**config.mk**
```make
export PLATFORM = ihp-sg13g2
export DESIGN_NAME = ddr_ctrl_rd
export DESIGN_NICKNAME = d
export VERILOG_FILES = /design/src/rtl/ddr_params_pkg.sv /design/src/rtl/ddr_ctrl_rd.sv
export SDC_FILE = /design/constraint.sdc
export NUM_CORES = 1
export LEC_CHECK = 0
export ABC_AREA = 1
export ABC_CLOCK_PERIOD_IN_PS = 2100
export BUFFER_PORTS_ARGS = -buffer_cell sg13g2_buf_2
export CORE_MARGIN = 20
export CORE_UTILIZATION = 45
export DETAILED_ROUTE_END_ITERATION = 12
export GPL_TIMING_DRIVEN = 0
export PLACE_DENSITY = 0.7
export SKIP_CTS_REPAIR_TIMING = 1
export SLEW_MARGIN = 20
export SYNTH_ARGS = -nofsm -noshare
export SYNTH_HDL_FRONTEND = slang
export SYNTH_SLANG_ARGS = --single-unit
```
**constraint.sdc**
```tcl
create_clock -name sys_clk -period 2.1 [get_ports sys_clk]
set_input_delay 0.63 -clock sys_clk [delete_from_list [all_inputs] [get_ports sys_clk]]
set_output_delay 0.63 -clock sys_clk [all_outputs]
set_load 0.01 [all_outputs]
```
**src/rtl/ddr_params_pkg.sv**
```systemverilog
// ddr_params_pkg: SDRAM geometry, command encodings and read-engine states
// shared by the init, refresh, write and read engines.
package ddr_params_pkg;

    localparam int DATA_WIDTH = 16;
    localparam int ADDR_WIDTH = 13;
    localparam int BA_WIDTH   = 2;

    // {CS_N, RAS_N, CAS_N, WE_N}
    localparam logic [3:0] CMD_NOP   = 4'b0111;
    localparam logic [3:0] CMD_ACT   = 4'b0011;
    localparam logic [3:0] CMD_READ  = 4'b0101;
    localparam logic [3:0] CMD_WRITE = 4'b0100;
    localparam logic [3:0] CMD_BR_T  = 4'b0110;
    localparam logic [3:0] CMD_PRE   = 4'b0010;

    localparam logic [BA_WIDTH-1:0]   BA_IDLE      = '1;
    localparam logic [ADDR_WIDTH-1:0] ADDR_IDLE    = '1;
    localparam logic [ADDR_WIDTH-1:0] ADDR_PRE_ALL = 13'h0400;

    typedef enum logic [2:0] {
        RD_IDLE,
        RD_ACTIVE,
        RD_TRCD,
        RD_READ,
        RD_DATA,
        RD_PRE,
        RD_TRP,
        RD_END
    } rd_state_e;

endpackage

```
**src/rtl/ddr_ctrl_rd.sv**
```systemverilog
// ddr_ctrl_rd: SDRAM read engine; ACT/READ/BR_T/PRE sequencing with
// CAS-latency-aligned data capture and per-word ack.
module ddr_ctrl_rd
    import ddr_params_pkg::*;
#(
    parameter int TRCD_CLK = 2,
    parameter int TRP_CLK  = 2,
    parameter int CAS_LAT  = 3
) (
    input  logic                  sys_clk,
    input  logic                  sys_rst_n,
    input  logic                  init_end_i,
    input  logic                  rd_en_i,
    input  logic [23:0]           rd_addr_i,
    input  logic [9:0]            rd_burst_len_i,
    input  logic [DATA_WIDTH-1:0] rd_sdram_data_i,
    output logic                  rd_ack_o,
    output logic                  rd_end_o,
    output logic [DATA_WIDTH-1:0] rd_data_o,
    output logic [3:0]            rd_cmd_o,
    output logic [BA_WIDTH-1:0]   rd_ba_o,
    output logic [ADDR_WIDTH-1:0] rd_addr_o
);

    rd_state_e             state_q, state_d;
    logic [9:0]            cnt_q, cnt_d;
    logic [9:0]            len_q, len_d;
    logic [23:0]           addr_q, addr_d;
    logic [CAS_LAT-1:0]    vld_q, vld_d;
    logic                  ack_q, ack_d;
    logic                  end_q, end_d;
    logic [DATA_WIDTH-1:0] data_q, data_d;
    logic [3:0]            cmd_q, cmd_d;
    logic [BA_WIDTH-1:0]   ba_q, ba_d;
    logic [ADDR_WIDTH-1:0] sa_q, sa_d;
    logic                  accept;

    always_comb begin
        state_d = state_q;
        case (state_q)
            RD_IDLE:   state_d = (rd_en_i && init_end_i) ? RD_ACTIVE : RD_IDLE;
            RD_ACTIVE: state_d = RD_TRCD;
            RD_TRCD:   state_d = (cnt_q == 10'(TRCD_CLK - 1)) ? RD_READ : RD_TRCD;
            RD_READ:   state_d = RD_DATA;
            // stay until the last word has passed the CAS pipeline
            RD_DATA:   state_d = (cnt_q == len_q + 10'(CAS_LAT - 1)) ? RD_PRE : RD_DATA;
            RD_PRE:    state_d = RD_TRP;
            RD_TRP:    state_d = (cnt_q == 10'(TRP_CLK - 1)) ? RD_END : RD_TRP;
            RD_END:    state_d = RD_IDLE;
            default:   state_d = RD_IDLE;
        endcase
        accept = (state_q == RD_IDLE) && (state_d == RD_ACTIVE);
        cnt_d  = (state_d != state_q || state_q == RD_IDLE) ? '0 : cnt_q + 10'd1;
        addr_d = accept ? rd_addr_i : addr_q;
        len_d  = accept ? ((rd_burst_len_i == '0) ? 10'd1 : rd_burst_len_i) : len_q;
    end

    always_comb begin
        cmd_d = CMD_NOP;
        ba_d  = BA_IDLE;
        sa_d  = ADDR_IDLE;
        case (state_q)
            RD_ACTIVE: begin
                cmd_d = CMD_ACT;
                ba_d  = addr_q[23:22];
                sa_d  = addr_q[21:9];
            end
            RD_READ: begin
                cmd_d = CMD_READ;
                ba_d  = addr_q[23:22];
                sa_d  = {4'b0, addr_q[8:0]};
            end
            RD_DATA:   cmd_d = (cnt_q == len_q - 10'd1) ? CMD_BR_T : CMD_NOP;
            RD_PRE: begin
                cmd_d = CMD_PRE;
                ba_d  = addr_q[23:22];
                sa_d  = ADDR_PRE_ALL;
            end
            default:   cmd_d = CMD_NOP;
        endcase
        // burst-valid flag delayed by CAS_LAT, then one more stage alongside the data capture
        vld_d  = {vld_q[CAS_LAT-2:0], (state_q == RD_DATA) && (cnt_q < len_q)};
        ack_d  = vld_q[CAS_LAT-1];
        data_d = ack_d ? rd_sdram_data_i : '0;
        end_d  = (state_q == RD_END);
    end

    always_ff @(posedge sys_clk or negedge sys_rst_n) begin
        if (!sys_rst_n) begin
            state_q <= RD_IDLE;
            cnt_q   <= '0;
            len_q   <= '0;
            addr_q  <= '0;
            vld_q   <= '0;
            ack_q   <= 1'b0;
            end_q   <= 1'b0;
            data_q  <= '0;
            cmd_q   <= CMD_NOP;
            ba_q    <= BA_IDLE;
            sa_q    <= ADDR_IDLE;
        end else begin
            state_q <= state_d;
            cnt_q   <= cnt_d;
            len_q   <= len_d;
            addr_q  <= addr_d;
            vld_q   <= vld_d;
            ack_q   <= ack_d;
            end_q   <= end_d;
            data_q  <= data_d;
            cmd_q   <= cmd_d;
            ba_q    <= ba_d;
            sa_q    <= sa_d;
        end
    end

    assign rd_ack_o  = ack_q;
    assign rd_end_o  = end_q;
    assign rd_data_o = data_q;
    assign rd_cmd_o  = cmd_q;
    assign rd_ba_o   = ba_q;
    assign rd_addr_o = sa_q;

endmodule
```
==> flow_metrics.py, run 1 <==
metrics = {
    "sta": {
        "hold_viol_final": 0,
        "setup_viol_count_final": 0,
        "slew_headroom": 0.892,
        "fmax_mhz": 672,
        "drv_slew": 0,
        "drv_fanout": 1,
        "worst_pin_slew_ns": 0.270,
        "post-route-period-util": 0.708,
        "fin_skew_ns": 0.00325,
        "fin_tns_setup_ns": 0,
        "whs_ns": 0.195,
        "rsz0062_at_grt": "false",
        "fin_crit_ns": 1.49,
    },
    "clock_network": {
        "cts.reportedPaths.clkPinSlew_ns": 0.03,
        "cts_tree": "done",
        "cts_num_sinks": 86,
        "insertion_delay_ns": 0.33,
        "clockRootBuffer": "buf_4",
        "h-tree-depth": 4,
        "clockBufferDepth": 2,
        "cts_buffers": 17,
    },
    "global_route": {
        "grt_pass1_wl_mm": 20.2,
        "grt-ovfl-total": 0,
        "grt_max_degree": 17,
        "first_global_vias": 3118,
        "antenna_found_initial": 0,
        "grt_usage": 0.0666,
    },
    "floorplan": {
        "coreArea_um2": 15100,
        "die_w_um": 165,
        "die_h_um": 165,
        "dieArea_um2": 27300,
        "nWellTaps": 0,
        "io_pins": 91,
        "row_count": 32,
        "start_util": 0.468,
    },
    "worst_hold_path": {
        "holdPathStages": 0,
        "holdPathEnd": "vld_q[2]$_DFF_PN0_",
        "min_from": "vld_q[1]$_DFF_PN0_",
        "hold_class": "flop to flop",
    },
    "status": {
        "failed_checks": "fanout limit",
        "status": "finished with violations",
    },
    "worst_setup_path": {
        "rr_worst_depth": 8,
        "worst_ep_arrival_time_ns": 1.70,
        "r2r-end": "rd_addr_o[1]$_DFF_PN1_",
        "r2r_start": "state_q[0]$_DFF_PN0_",
        "crit_fanout": 8,
        "cp-start-kind": "input port",
        "required_ns": 2.32,
        "critPathCaptureType": "flop",
        "setup.worst_path.class": "input port to flop",
        "reg2reg_slack_ns": 0.68,
    },
    "placement": {
        "dpl.hpwl_mm": 10.5,
        "gp_congestion": 0.511,
        "io_buffer_count": 89,
    },
    "synthesis": {
        "syn_nets": 452,
        "netlist-cell-type-count": 27,
        "ys_seq_area_frac": 0.596,
        "yosys_register_bits": 86,
        "synth_warnings": 1,
        "syn_area_um2": 7070,
        "syn_avg_cell_area_um2": 17.8,
        "syn_inst": 398,
    },
    "detailed_routing": {
        "routed_wl_mm": 13.1,
        "wl_per_cell_um": 24.4,
        "route.antenna.remaining_nets": 0,
        "via_per_inst": 5.51,
        "vias": 2966,
        "dr.pass1.iters": 6,
        "detail_route.drc_violations": 0,
        "drt_iter0_markers": 143,
    },
    "finish": {
        "nets": 584,
        "drive_above_1_share": 0.230,
        "diodes": 0,
        "syn_to_final_growth_pct": 20.2,
    },
    "run": {
        "maxCapViolations": 0,
    },
    "power": {
        "power_density_nw_per_um2": 386,
        "vdd_drop_max_v": 0.00777,
        "leakage_uw": 0.456,
    },
}
per-stage QoR:
stage                     utilization  std cells  worst slack (ns)  total power (uW)  cell area (um^2)
final                           0.563        538             0.613              3280              8490
after global placement          0.522        487             0.172              2280              7870
after detailed placement        0.533        511             0.271              2280              8050
after CTS                       0.563        538             0.622              3300              8490
after global routing            0.563        538             0.556              3370              8490
after floorplan                     -        398             0.839              2210              7070
layout make-up:
type                            count  area, um^2
Buffer                             11         111
Clock buffer                       17         392
Clock inverter                     10        54.4
Fill cell                         832        6600
Inverter                           59         325
Multi-Input combinational cell    241        2410
Sequential cell                    86        4210
Tie cell                            1        7.26
Timing Repair Buffer              113         982
worst max-delay path, cell delays in order:
cell and delay [ns]:
buf_2 0.06, nand2_1 0.03, inv_1 0.04, nand2_1 0.05
buf_8 0.08, buf_1 0.18, buf_2 0.16, buf_1 0.25
mux2_1 0.22
synth_stat cells, drive strengths merged:
master  count  area, um^2
xnor2      17         247
nor2b       5        45.4
nand3      10        90.7
nor4        3        32.7
nand4       3        32.7
nand2      70         523
dfrbpq     86        4210
and2        1        9.07
nand2b      5        45.4
mux2       24         435
xor2        5        72.6
a221oi     10         145
a21oi      17         154
buf        11         111
inv        59         325
a21o        1        12.7
o21ai       7        63.5
nor3        8        72.6
nor2       53         406
tielo       1        7.26
a22oi       2        21.7
registers in the layout (all words and copies together), names as in the netlist:
register	cells
rd_data_o	16
state_q	3
addr_q	24
rd_end_o	1
rd_cmd_o	3
vld_q	3
len_q	10
rd_ack_o	1
rd_ba_o	2
cnt_q	10
rd_addr_o	13
metal layers:
metal,global-route usage,routed length (um)
Metal2,0.167,6950
Metal3,0.106,6020
Metal4,0,171
Metal5,0,0
cell usage in the layout (no fill, tap or decap):
cell type	synthesis	final
a21oi_1	17	17
nand2b_1	5	5
nor2b_1	5	5
and2_1	1	1
nand3_1	10	10
tielo	1	1
dfrbpq_1	86	86
nand4_1	3	3
mux2_1	24	24
inv_2	2	2
buf_8	1	17
buf_4	1	2
nand2_2	4	4
buf_2	4	93
nand2_1	66	66
inv_1	57	67
a22oi_1	2	2
xor2_1	5	5
a21o_1	1	1
nor4_1	3	3
a221oi_1	10	10
buf_1	5	29
nor3_1	8	8
nor2_1	47	47
o21ai_1	7	7
xnor2_1	17	17
nor2_2	6	6
power breakdown:
group | total, uW | internal [uW] | switching [uW]
registers | 2170 | 2170 | 2.11
logic | 85.6 | 40.3 | 45.3
clock network | 1020 | 589 | 429
how the worst max path moves through the flow:
stage / startpoint / end / slack [ns] / depth (start not counted)
after floorplan: init_end_i / addr_q[16]$_DFFE_PN0P_ / 0.84 / 6
after global placement: sys_rst_n / rd_data_o[8]$_DFF_PN0_ / 0.17 / 1
after detailed placement: init_end_i / addr_q[15]$_DFFE_PN0P_ / 0.27 / 9
after CTS: init_end_i / addr_q[15]$_DFFE_PN0P_ / 0.62 / 9
after global routing: init_end_i / addr_q[13]$_DFFE_PN0P_ / 0.56 / 9
final: init_end_i / addr_q[10]$_DFFE_PN0P_ / 0.61 / 9
cell families (layout without fill, tap and decap cells):
family / after synthesis / in the layout / share of synthesized area
AO/OA/AOI/OAI: 37 / 37 / 0.0562
other: 1 / 1 / 0.00103
AND/OR/NAND/NOR: 158 / 158 / 0.178
XOR/XNOR: 22 / 22 / 0.0452
buffers and inverters: 70 / 210 / 0.0616
multiplexers: 24 / 24 / 0.0616
flip-flops: 86 / 86 / 0.596
Note: power is estimated with default switching activity, not from simulation.
==> inputs of run 2 (changes only) <==
Settings changed: ABC_CLOCK_PERIOD_IN_PS 2100 to 1450.
Clock period 2.1 ns to 1.45 ns, I/O delays scaled along.
==> flow_metrics.py, run 2 (synthesis gave the netlist of run 1 again) <==
metrics = {
    "worst_setup_path": {
        "cp-start-kind": "flop",
        "required_ns": 1.67,
        "setup.worst_path.class": "flop to flop",
        "worst_ep_arrival_time_ns": 1.53,
        "crit_fanout": 8,
        "critPathCaptureType": "flop",
    },
    "finish": {
        "nFillCells": 831,
        "largest_reg_flops": 24,
        "nets": 584,
        "fin_cells": 538,
        "drive_above_1_share": 0.242,
        "final_cell_mix": "buf_2, dfrbpq_1, inv_1",
        "diodes": 0,
        "final_common_cell": "buf_2",
        "largest_register": "addr_q",
        "syn_to_final_growth_pct": 20.4,
        "fin_util": 0.563,
    },
    "status": {
        "failed_checks": "fanout limit",
        "status": "finished with violations",
    },
    "clock_network": {
        "insertion_delay_ns": 0.33,
        "cts_buffers": 17,
        "clockRootBuffer": "buf_4",
        "clockBufferDepth": 2,
        "cts.reportedPaths.clkPinSlew_ns": 0.04,
        "cts_num_sinks": 86,
        "h-tree-depth": 4,
        "cts_tree": "done",
    },
    "placement": {
        "io_buffer_count": 89,
        "gp_congestion": 0.511,
        "dpl.hpwl_mm": 10.5,
        "dp_cells": 511,
    },
    "sta": {
        "hold_viol_final": 0,
        "fmax_mhz": 760,
        "rsz0062_at_grt": "true",
        "slew_headroom": 0.899,
        "whs_ns": 0.195,
        "post-route-period-util": 0.907,
        "fin_crit_ns": 1.32,
        "fin_tns_setup_ns": 0,
        "setup_viol_count_final": 0,
        "drv_fanout": 1,
        "fin_skew_ns": 0.00323,
        "drv_slew": 0,
        "worst_pin_slew_ns": 0.254,
    },
    "run": {
        "maxCapViolations": 0,
    },
    "power": {
        "report.power.total_uw": 4750,
        "vdd_drop_max_v": 0.0112,
        "power_density_nw_per_um2": 558,
        "leakage_uw": 0.456,
    },
    "global_route": {
        "antenna_found_initial": 0,
        "grt-ovfl-total": 0,
        "grt_usage": 0.0666,
        "first_global_vias": 3118,
        "grt_pass1_wl_mm": 20.2,
        "grt_max_degree": 17,
    },
    "detailed_routing": {
        "detail_route.drc_violations": 0,
        "drt_iter0_markers": 148,
        "dr.pass1.iters": 4,
        "via_per_inst": 5.53,
        "vias": 2974,
        "routed_wl_mm": 13.1,
        "wl_per_cell_um": 24.4,
        "route.antenna.remaining_nets": 0,
    },
    "worst_hold_path": {
        "hold_class": "flop to flop",
    },
    "floorplan": {
        "start_util": 0.468,
        "nWellTaps": 0,
        "die_h_um": 165,
        "coreArea_um2": 15100,
        "io_pins": 91,
        "die_w_um": 165,
        "row_count": 32,
        "dieArea_um2": 27300,
    },
}
run 2: cell types whose count changed in the layout (fill, tap and decap cells not counted):
cell      before  now
buf_1         29   25
buf_2         93   97
dfrbpq_1      86   85
dfrbpq_2       0    1
nor2_1        47   46
nor2_2         6    7
run 2: layout make-up:
type / instances / area, um^2 / share of cell area
Buffer: 11 / 111 / 0.0130
Clock buffer: 17 / 392 / 0.0461
Clock inverter: 10 / 54.4 / 0.00640
Inverter: 59 / 325 / 0.0382
Multi-Input combinational cell: 241 / 2410 / 0.284
Sequential cell: 86 / 4210 / 0.496
Tie cell: 1 / 7.26 / 0.000853
Timing Repair Buffer: 113 / 989 / 0.116
run 2: critical path, stage by stage (launching register included):
cell	delay [ns]
dfrbpq_1	0.22
nor3_1	0.15
nand2_1	0.11
buf_8	0.10
buf_1	0.16
buf_2	0.14
buf_2	0.16
mux2_1	0.16
run 2: metrics by stage:
step	instance area, um^2	worst slack [ns]
detailed placement	8050	-0.184
finish	8510	0.135
global placement	7870	-0.283
global route	8510	-0.00199
CTS	8490	0.0197
floorplan	7070	0.384
run 2: worst paths after layout:
kind	start	endpoint	slack (ns)	depth (start not counted)
setup / recovery	state_q[0]$_DFF_PN0_	addr_q[10]$_DFFE_PN0P_	0.13	7
hold reg to reg	vld_q[1]$_DFF_PN0_	vld_q[2]$_DFF_PN0_	0.20	0
setup reg to reg	state_q[0]$_DFF_PN0_	addr_q[10]$_DFFE_PN0P_	0.13	7
max in group asynchronous	sys_rst_n	addr_q[5]$_DFFE_PN0P_	0.42	4
min in group asynchronous	sys_rst_n	len_q[4]$_DFFE_PN0P_	0.46	2
hold / removal	vld_q[1]$_DFF_PN0_	vld_q[2]$_DFF_PN0_	0.20	0
run 2: per-layer routing:
metal	vias up	wire length, um	global-route usage
Metal1	1605	-	-
Metal2	1338	6920	0.167
Metal3	31	6040	0.106
Metal4	0	175	0
Metal5	-	0	0
run 2: report_power, final:
| part | internal (uW) | total (uW) | switching [uW] |
|---|---|---|---|
| Sequential | 3140 | 3150 | 3.06 |
| Combinational | 58.3 | 124 | 65.8 |
| Clock | 852 | 1470 | 622 |
| Total | 4050 | 4750 | 690 |
==> inputs of run 3 (changes only) <==
Settings changed: RECOVER_POWER set to 100.
==> flow_metrics.py, run 3 (synthesis gave the netlist of run 1 again) <==
metrics = {
    "status": {
        "status": "finished with violations",
        "failed_checks": "fanout limit",
    },
    "worst_setup_path": {
        "crit_fanout": 8,
        "setup.worst_path.class": "flop to flop",
        "required_ns": 1.67,
        "setup.worst_path.start": "state_q[0]$_DFF_PN0_",
        "cp-start-kind": "flop",
        "critPathCaptureType": "flop",
        "r2r_start": "state_q[0]$_DFF_PN0_",
        "worst_ep_arrival_time_ns": 1.55,
    },
    "floorplan": {
        "nWellTaps": 0,
        "start_util": 0.468,
        "io_pins": 91,
        "coreArea_um2": 15100,
        "die_w_um": 165,
        "dieArea_um2": 27300,
        "die_h_um": 165,
        "row_count": 32,
    },
    "sta": {
        "worst_pin_slew_ns": 0.249,
        "setup_viol_count_final": 0,
        "drv_fanout": 1,
        "fin_tns_setup_ns": 0,
        "fin_skew_ns": 0.00342,
        "fmax_mhz": 749,
        "slew_headroom": 0.901,
        "fin_crit_ns": 1.34,
        "drv_slew": 0,
        "hold_viol_final": 0,
        "rsz0062_at_grt": "true",
        "post-route-period-util": 0.921,
    },
    "clock_network": {
        "clockBufferDepth": 2,
        "cts.reportedPaths.clkPinSlew_ns": 0.04,
        "cts_buffers": 17,
        "h-tree-depth": 4,
        "cts_tree": "done",
        "cts_num_sinks": 86,
        "insertion_delay_ns": 0.33,
        "clockRootBuffer": "buf_4",
    },
    "power": {
        "p_clk_frac": 0.311,
        "p_seq_frac": 0.664,
        "combinationalPowerShare": 0.025,
        "swShare": 0.146,
        "report.power.total_uw": 4740,
        "power_density_nw_per_um2": 563,
        "p_sw_uw": 690,
        "vdd_drop_max_v": 0.0133,
        "leakage_uw": 0.457,
        "internal_power_uw": 4050,
    },
    "finish": {
        "final_common_cell": "dfrbpq_1",
        "design_area_um2": 8430,
        "diodes": 0,
        "largest_register": "addr_q",
        "nets": 584,
        "drive_above_1_share": 0.164,
        "fin_cells": 538,
        "final_cell_mix": "dfrbpq_1, inv_1, nand2_1",
        "syn_to_final_growth_pct": 19.3,
        "largest_reg_flops": 24,
    },
    "placement": {
        "dpl.hpwl_mm": 10.5,
        "gp_congestion": 0.511,
        "io_buffer_count": 89,
        "dp_cells": 511,
        "dpl_cell_area_um2": 8050,
    },
    "global_route": {
        "antenna_found_initial": 0,
        "first_global_vias": 3118,
        "grt_usage": 0.0666,
        "grt_pass1_wl_mm": 20.2,
        "grt-ovfl-total": 0,
        "grt_max_degree": 17,
    },
    "detailed_routing": {
        "wl_per_cell_um": 24.3,
        "route.antenna.remaining_nets": 0,
        "drt_iter0_markers": 160,
        "vias": 2979,
        "routed_wl_mm": 13.1,
        "dr.pass1.iters": 6,
        "detail_route.drc_violations": 0,
        "via_per_inst": 5.54,
    },
    "worst_hold_path": {
        "min_from": "vld_q[1]$_DFF_PN0_",
        "hold_class": "flop to flop",
    },
    "run": {
        "maxCapViolations": 0,
    },
}
[run 3: area by class of cell]
cell class / instances / area [um^2]
Multi-Input combinational cell: 241 / 2410
Fill cell: 851 / 6670
Buffer: 11 / 105
Inverter: 59 / 325
Timing Repair Buffer: 113 / 922
Clock buffer: 17 / 392
Clock inverter: 10 / 54.4
Sequential cell: 86 / 4210
Tie cell: 1 / 7.26
[run 3: worst max-delay path, cell delays in order (launching register included)]
cell      delay, ns
dfrbpq_1       0.22
nor3_1         0.15
nand2_1        0.10
buf_8          0.10
buf_1          0.15
buf_1          0.15
buf_2          0.17
mux2_1         0.16
[run 3: stage by stage]
| step | hold WS (ns) | utilization | setup WS [ns] |
|---|---|---|---|
| 2_1_floorplan | 0.184 | - | 0.384 |
| 3_3_place_gp | 0.185 | 0.522 | -0.283 |
| 3_5_place_dp | 0.184 | 0.533 | -0.184 |
| 4_1_cts | 0.195 | 0.563 | 0.0197 |
| 5_1_grt | 0.195 | 0.558 | -0.00199 |
| 6_report | 0.195 | 0.558 | 0.114 |
[run 3: power groups by stage]
| stage | clock network, uW | registers [uW] | logic (uW) |
|---|---|---|---|
| floorplan | 0 | 3190 | 11.6 |
| CTS | 1500 | 3150 | 126 |
| global placement | 0 | 3180 | 112 |
| finish | 1470 | 3150 | 120 |
| global route | 1600 | 3140 | 133 |
| detailed placement | 0 | 3180 | 126 |
[run 3: path summary, 6_finish.rpt]
path,end,slack (ns),cells after the start
worst max-delay path,addr_q[10]$_DFFE_PN0P_,0.11,7
worst min-delay path,vld_q[2]$_DFF_PN0_,0.19,0
worst max register to register,addr_q[10]$_DFFE_PN0P_,0.11,7
worst min register to register,vld_q[2]$_DFF_PN0_,0.19,0
max in group asynchronous,addr_q[5]$_DFFE_PN0P_,0.38,4
min in group asynchronous,len_q[4]$_DFFE_PN0P_,0.50,2
[run 3: metal layers]
metal / wire length, um / GRT usage / vias to the layer above / share of wire
Metal5: 0 / 0 / - / 0
Metal4: 249 / 0 / 0 / 0.019
Metal3: 5990 / 0.106 / 39 / 0.46
Metal2: 6830 / 0.167 / 1334 / 0.52
Metal1: - / - / 1606 / -
